### src/rtl/spi_pkg.sv
// Shared SPI definitions for the mode-1 receive path.
// Holds the mode-1 clock polarity/phase constants, the receiver state
// encoding, the minimum oversampling ratio and a saturating counter helper.
package spi_pkg;

  localparam logic SPI_MODE1_CPOL = 1'b0;
  localparam logic SPI_MODE1_CPHA = 1'b1;

  // The system clock must run at least this many times faster than SCLK
  // for the 3-cycle synchronizer path to see every SCLK level.
  localparam int MIN_OVERSAMPLE = 8;

  typedef enum logic {
    IDLE   = 1'b0,
    ACTIVE = 1'b1
  } spi_state_e;

  // 16-bit increment that sticks at all-ones instead of wrapping.
  function automatic logic [15:0] sat_inc16(input logic [15:0] value);
    if (value == 16'hFFFF) begin
      return value;
    end else begin
      return value + 16'd1;
    end
  endfunction

endpackage

### src/rtl/spi_in_sync.sv
// Two-flop synchronizer followed by one history flop for an asynchronous
// single-bit input, with edge detection between the synchronized level and
// its one-cycle-old copy.
// Ports:
//   clk, rst_n : system clock, asynchronous active-low reset
//   din        : asynchronous input line
//   level      : synchronized level (second synchronizer stage)
//   prev       : synchronized level delayed by one cycle (history stage)
//   rise, fall : single-cycle edge indications derived from level/prev
module spi_in_sync
  import spi_pkg::*;
#(
  parameter logic RESET_VAL = 1'b0
) (
  input  logic clk,
  input  logic rst_n,
  input  logic din,
  output logic level,
  output logic prev,
  output logic rise,
  output logic fall
);

  logic meta_r;
  logic sync_r;
  logic hist_r;

  // Synchronizer chain plus history stage, reset to the line's idle level.
  always_ff @(posedge clk or negedge rst_n) begin
    if (!rst_n) begin
      meta_r <= RESET_VAL;
      sync_r <= RESET_VAL;
      hist_r <= RESET_VAL;
    end else begin
      meta_r <= din;
      sync_r <= meta_r;
      hist_r <= sync_r;
    end
  end

  assign level = sync_r;
  assign prev  = hist_r;
  assign rise  = sync_r & ~hist_r;
  assign fall  = ~sync_r & hist_r;

endmodule

### src/rtl/spi_slave_rx_mode1.sv
// SPI mode-1 (CPOL=0, CPHA=1) slave receiver. The SPI lines are
// oversampled on In_clk; MOSI is captured on each synchronized SCLK falling
// edge while CS_n is low, and each completed word is presented with a
// one-cycle valid pulse. Frames that end mid-word raise a one-cycle error.
// Ports:
//   In_clk, In_rst_n   : system clock, asynchronous active-low reset
//   In_spi_cs_n        : chip select (active low, asynchronous)
//   In_spi_sclk        : SPI clock (idle low, asynchronous)
//   In_spi_mosi        : serial data from master (asynchronous)
//   Out_rx_data        : last completed word, held until the next one
//   Out_rx_valid       : one-cycle pulse when Out_rx_data updates
//   Out_frame_err      : one-cycle pulse when CS_n rises on a partial word
//   Out_busy           : high while synchronized CS_n is low
//   Out_word_cnt       : words completed in the current frame (saturating)
module spi_slave_rx_mode1
  import spi_pkg::*;
#(
  parameter int REF_CLK    = 50_000_000,
  parameter int SPI_SCLK   = 50_000,
  parameter int DATA_WIDTH = 8,
  parameter bit MSB_FIRST  = 1'b1
) (
  input  logic                  In_clk,
  input  logic                  In_rst_n,
  input  logic                  In_spi_cs_n,
  input  logic                  In_spi_sclk,
  input  logic                  In_spi_mosi,
  output logic [DATA_WIDTH-1:0] Out_rx_data,
  output logic                  Out_rx_valid,
  output logic                  Out_frame_err,
  output logic                  Out_busy,
  output logic [15:0]           Out_word_cnt
);

  localparam int CNT_W = $clog2(DATA_WIDTH);
  localparam logic [CNT_W-1:0] LAST_BIT = CNT_W'(DATA_WIDTH - 1);

  logic cs_level_s, cs_prev_s, cs_rise_s, cs_fall_s;
  logic sclk_level_s, sclk_prev_s, sclk_rise_s, sclk_fall_s;
  logic mosi_level_s, mosi_prev_s, mosi_rise_s, mosi_fall_s;

  spi_in_sync #(.RESET_VAL(1'b1)) u_sync_cs (
    .clk(In_clk), .rst_n(In_rst_n), .din(In_spi_cs_n),
    .level(cs_level_s), .prev(cs_prev_s), .rise(cs_rise_s), .fall(cs_fall_s)
  );

  spi_in_sync #(.RESET_VAL(SPI_MODE1_CPOL)) u_sync_sclk (
    .clk(In_clk), .rst_n(In_rst_n), .din(In_spi_sclk),
    .level(sclk_level_s), .prev(sclk_prev_s), .rise(sclk_rise_s), .fall(sclk_fall_s)
  );

  spi_in_sync #(.RESET_VAL(1'b0)) u_sync_mosi (
    .clk(In_clk), .rst_n(In_rst_n), .din(In_spi_mosi),
    .level(mosi_level_s), .prev(mosi_prev_s), .rise(mosi_rise_s), .fall(mosi_fall_s)
  );

  // Edge outputs not needed by the mode-1 receiver, and the clock-ratio
  // configuration that only documents the oversampling requirement.
  logic sync_unused_s;
  logic cfg_unused_s;
  assign sync_unused_s = ^{cs_prev_s, cs_fall_s, sclk_level_s, sclk_prev_s, sclk_rise_s,
                           mosi_prev_s, mosi_rise_s, mosi_fall_s};
  assign cfg_unused_s  = ((REF_CLK / SPI_SCLK) >= MIN_OVERSAMPLE) && (SPI_MODE1_CPHA == 1'b1);

  spi_state_e            state_r, state_next_s;
  logic [CNT_W-1:0]      bit_cnt_r;
  logic [DATA_WIDTH-1:0] shift_r, shift_next_s;
  logic [DATA_WIDTH-1:0] rx_data_r;
  logic                  rx_valid_r, frame_err_r, busy_r;
  logic [15:0]           word_cnt_r;
  logic                  enter_active_s, shift_en_s, word_done_s, frame_err_s;

  // Shift register value after accepting the current synchronized MOSI bit.
  always_comb begin
    shift_next_s = shift_r;
    if (MSB_FIRST) begin
      shift_next_s = {shift_r[DATA_WIDTH-2:0], mosi_level_s};
    end else begin
      shift_next_s = {mosi_level_s, shift_r[DATA_WIDTH-1:1]};
    end
  end

  // State register.
  always_ff @(posedge In_clk or negedge In_rst_n) begin
    if (!In_rst_n) begin
      state_r <= IDLE;
    end else begin
      state_r <= state_next_s;
    end
  end

  // Next-state and datapath control decode.
  always_comb begin
    state_next_s   = state_r;
    enter_active_s = 1'b0;
    shift_en_s     = 1'b0;
    word_done_s    = 1'b0;
    frame_err_s    = 1'b0;
    case (state_r)
      IDLE: begin
        if (!cs_level_s) begin
          state_next_s   = ACTIVE;
          enter_active_s = 1'b1;
        end else begin
          state_next_s = IDLE;
        end
      end
      ACTIVE: begin
        if (sclk_fall_s) begin
          shift_en_s  = 1'b1;
          word_done_s = (bit_cnt_r == LAST_BIT);
        end else begin
          shift_en_s  = 1'b0;
          word_done_s = 1'b0;
        end
        // A final edge coinciding with CS rise still completes the word.
        if (cs_rise_s) begin
          state_next_s = IDLE;
          frame_err_s  = (bit_cnt_r != {CNT_W{1'b0}}) && !word_done_s;
        end else begin
          state_next_s = ACTIVE;
        end
      end
      default: begin
        state_next_s = IDLE;
      end
    endcase
  end

  // Bit counter, shift register and registered outputs.
  always_ff @(posedge In_clk or negedge In_rst_n) begin
    if (!In_rst_n) begin
      bit_cnt_r   <= {CNT_W{1'b0}};
      shift_r     <= {DATA_WIDTH{1'b0}};
      rx_data_r   <= {DATA_WIDTH{1'b0}};
      rx_valid_r  <= 1'b0;
      frame_err_r <= 1'b0;
      busy_r      <= 1'b0;
      word_cnt_r  <= 16'd0;
    end else begin
      rx_valid_r  <= word_done_s;
      frame_err_r <= frame_err_s;
      busy_r      <= ~cs_level_s;
      if (enter_active_s) begin
        bit_cnt_r  <= {CNT_W{1'b0}};
        shift_r    <= {DATA_WIDTH{1'b0}};
        word_cnt_r <= 16'd0;
      end else if (shift_en_s) begin
        shift_r <= shift_next_s;
        if (word_done_s) begin
          bit_cnt_r  <= {CNT_W{1'b0}};
          rx_data_r  <= shift_next_s;
          word_cnt_r <= sat_inc16(word_cnt_r);
        end else begin
          bit_cnt_r <= bit_cnt_r + {{(CNT_W-1){1'b0}}, 1'b1};
        end
      end
    end
  end

  assign Out_rx_data   = rx_data_r;
  assign Out_rx_valid  = rx_valid_r;
  assign Out_frame_err = frame_err_r;
  assign Out_busy      = busy_r;
  assign Out_word_cnt  = word_cnt_r;

endmodule

### config.mk
export PLATFORM = ihp-sg13g2
export DESIGN_NAME = spi_slave_rx_mode1
export DESIGN_NICKNAME = d
export VERILOG_FILES = /design/src/rtl/spi_pkg.sv /design/src/rtl/spi_in_sync.sv /design/src/rtl/spi_slave_rx_mode1.sv
export SDC_FILE = /design/constraint.sdc
export NUM_CORES = 1
export LEC_CHECK = 0
export BUFFER_PORTS_ARGS = -buffer_cell sg13g2_buf_2
export CAP_MARGIN = 20
export CORE_AREA = 20 20 102 105
export CTS_BUF_LIST = sg13g2_buf_16
export DETAILED_ROUTE_END_ITERATION = 12
export DIE_AREA = 0 0 122 125
export PLACE_DENSITY = 0.76
export SLEW_MARGIN = 20
export SYNTH_ARGS = -nofsm -noshare
export SYNTH_HDL_FRONTEND = slang
export SYNTH_SLANG_ARGS = --single-unit
### constraint.sdc
create_clock -name In_clk -period 1.5 [get_ports In_clk]
set_input_delay 0.075 -clock In_clk [delete_from_list [all_inputs] [get_ports In_clk]]
set_output_delay 0.075 -clock In_clk [all_outputs]
set_load 0.02 [all_outputs]
==> results by group <==
Die
  • Core area: 6480 sq um
  • Full die area: 15300 sq um
  • TAP cells: 0
  • Chip height: 125 um
  • Num rows: 21
  • I/O pin total: 32
  • Starting density of the core: 56.1%
  • Die Wd: 122 um

Route
  • Avg WL per Cell: 25.8 um
  • Final ANT Viol Nets: 0
  • DR pass1 iterations: 4
  • Final wirelength: 6270 um
  • Starting DRT DRC Count: 52
  • Wire length on Metal4: 220 um
  • Metal3 WL: 2590 um
  • DRC Markers: 0
  • Vias per cell: 6.33
  • WL Metal2: 3450 um
  • Highest metal used: Metal5
  • Total vias in the final route: 1537

Worst setup path
  • Critical Path AT: 1.27 ns
  • Crit. End Element: flip-flop
  • CP max stage delay: 0.25 ns
  • Top Family by Delay on Critical Path: simple AND/OR/NAND/NOR gates
  • Crit path required time: 1.51 ns
  • Worst setup SP type: flip-flop
  • Critical Path Fanout Max: 8
  • WP buf/inv: 1
  • Critical path class: reg -> reg
  • CP max stage cell: dfrbpq_1
  • Crit-path cells: nand4_1, nor4_2, buf_1, nand3_1, a221oi_1

Synthesis
  • Syn nets: 190
  • Post-Syn Area: 3630 sq um
  • Seq/Total Area, Yosys: 62.0%
  • Synth warnings: 1
  • Synth Register Bits: 46
  • Count of cell types in the netlist: 26
  • Mapped Cells: 185
  • Post-Synthesis Mean Instance Area: 19.6 sq um

Timing
  • Relative slew slack: 86.8%
  • RSZ-0062 raised after global routing: false
  • Actual slew at the worst max-slew pin: 0.332 ns
  • Final WS setup: 0.245 ns
  • Period utilization: 83.7%
  • Max-fanout violation count: 0
  • Setup TNS: 0 ns
  • Fin Hold WS: 0.0218 ns
  • Final setup fails: 0
  • Peak Freq: 797 MHz
  • Skew final: 0.00116 ns
  • Final hold vios: 0
  • Tmin final: 1.26 ns
  • Max Slew Vio Count: 0

Finish
  • Layout cell share with drive strength beyond 1: 17.7%
  • Post-route core utilization: 68.7%
  • ANT cells: 0
  • Layout filler cell count: 298
  • Area grow syn2layout: 22.5%
  • Final net count: 248

Clock network
  • TritonCTS Buffers: 9
  • Worst-case clock buffer depth: 2
  • Skew-Pair Late Insertion Delay: 0.16 ns
  • Setup bufs post-CTS: 0
  • CTS Root Buffer Type: buf_16
  • CTS clk-pin slew, worst paths: 0.02 ns
  • Htree depth: 3
  • CTS tree: built
  • CTS sink cnt: 46

Placement
  • Pre-CTS setup slack: 0.264 ns
  • Final GP Congestion: 0.504
  • DP HPWL: 4770 um
  • Port bufs: 31

Flow run
  • Max-Cap Viols: 0

GRT
  • First-pass GRT wire length: 9960 um
  • Grt ovf: 0
  • Vias in the first global route: 1547
  • Initial antenna violation count: 0
  • GRT Overall Usage: 5.96%
  • Largest net degree at the start of global routing: 9

Power and ir drop
  • Flop pwr share: 56.8%
  • Leakage: 158 nW
  • Internal: 2.61 mW
  • Combinational Power Share: 2.7%
  • PwrDens: 682 nW/um^2
  • Clock power frac: 40.5%
  • Peak VDD IR: 4160 uV
  • Sw Share: 14.1%
  • Sw power: 0.427 mW

Min path
  • HP Class: in -> reg

Outcome
  • Outcome: finished, final reports clean
==> final cells by class <==
class	count	area, sq um	share of cell area, %
Timing Repair Buffer	54	468	10.5
Inverter	19	103	2.32
Clock inverter	2	10.9	0.245
Sequential cell	46	2250	50.6
Multi-Input combinational cell	113	1210	27.1
Clock buffer	9	408	9.17
==> synthesized netlist by cell type, drive strengths merged <==
library cell | count | area share (%)
dfrbpq | 46 | 62
inv | 19 | 2.8
o21ai | 17 | 4.2
nand3 | 15 | 3.7
mux2 | 10 | 5.0
a21oi | 8 | 2.0
nand2 | 8 | 1.6
nor3 | 8 | 2.0
buf | 7 | 1.9
nor2 | 7 | 1.4
and2 | 6 | 1.5
nand4 | 6 | 1.8
a221oi | 5 | 2.0
nor4 | 5 | 2.1
and4 | 4 | 1.6
nor2b | 3 | 0.75
a21o | 2 | 0.70
nand2b | 2 | 0.50
nand3b | 2 | 0.70
or2 | 2 | 0.50
and3 | 1 | 0.35
or3 | 1 | 0.35
xnor2 | 1 | 0.40
==> power by group through the flow <==
stage	clock [mW]	sequential, mW	combinational [mW]
floorplan	0	1.73	0.0370
global placement	0	1.73	0.0761
detailed placement	0	1.74	0.0802
CTS	1.24	1.72	0.0838
global route	1.29	1.73	0.0920
finish	1.23	1.72	0.0829
==> worst paths after layout <==
check,slack (ns),depth (start not counted),to,startpoint
max in group asynchronous,0.89,3,Out_rx_data[7],In_rst_n
worst max-delay path,0.24,5,Out_word_cnt[12],Out_word_cnt[0]
min in group asynchronous,0.15,1,Out_word_cnt[11],In_rst_n
worst max register to register,0.24,5,Out_word_cnt[12],Out_word_cnt[0]
worst min register to register,0.19,0,u_sync_sclk.level,u_sync_sclk.meta_r
worst min-delay path,0.02,2,u_sync_cs.meta_r,In_spi_cs_n
==> repair_timing <==
item                      4_1_cts  5_1_grt
hold endpoints to repair        2        0
gates resized for setup         0        0
hold buffers                    2        0
==> worst register-to-register path, stage by stage (launching register included) <==
cell,delay [ns]
dfrbpq_1,0.25
nand4_1,0.23
nor4_2,0.17
buf_1,0.18
nand3_1,0.11
a221oi_1,0.17
==> cell families after synthesis <==
family	after synthesis	synth area share [%]
multiplexers	10	5.00
AO/OA/AOI/OAI	32	8.94
XOR/XNOR	1	0.400
AND/OR/NAND/NOR	70	18.9
flip-flops	46	62.0
buffers and inverters	26	4.75
==> through the flow <==
stage          cells  instance area (sq um)  total power, mW
6_report         243                   4450             3.04
5_1_grt          243                   4450             3.11
4_1_cts          243                   4450             3.05
3_5_place_dp     230                   4000             1.82
3_3_place_gp     230                   4000             1.81
2_1_floorplan    185                   3630             1.77
==> cells in the final DEF, fill, tap and decap left out, drive strengths merged <==
cell type / instances
and4: 4
nor2: 7
nor3: 8
nand2b: 2
dfrbpq: 46
nand4: 6
mux2: 10
and2: 6
inv: 21
a21o: 2
or3: 1
a21oi: 8
nand3b: 2
dlygate4sd3: 2
and3: 1
buf: 61
nor2b: 3
o21ai: 17
xnor2: 1
nor4: 5
nand3: 15
nand2: 8
a221oi: 5
or2: 2
==> layer usage <==
metal,global-route usage (%),up-vias
Metal2,15.2,681
Metal5,0,-
Metal4,0.456,2
Metal3,8.89,51
Metal1,-,803
==> state kept, by name, summed over array words and instances, names as in the netlist, 3 cells and up <==
signal	count
Out_word_cnt	16
Out_rx_data	8
shift_r	7
bit_cnt_r	3
Power figures use the tool's default switching activity.
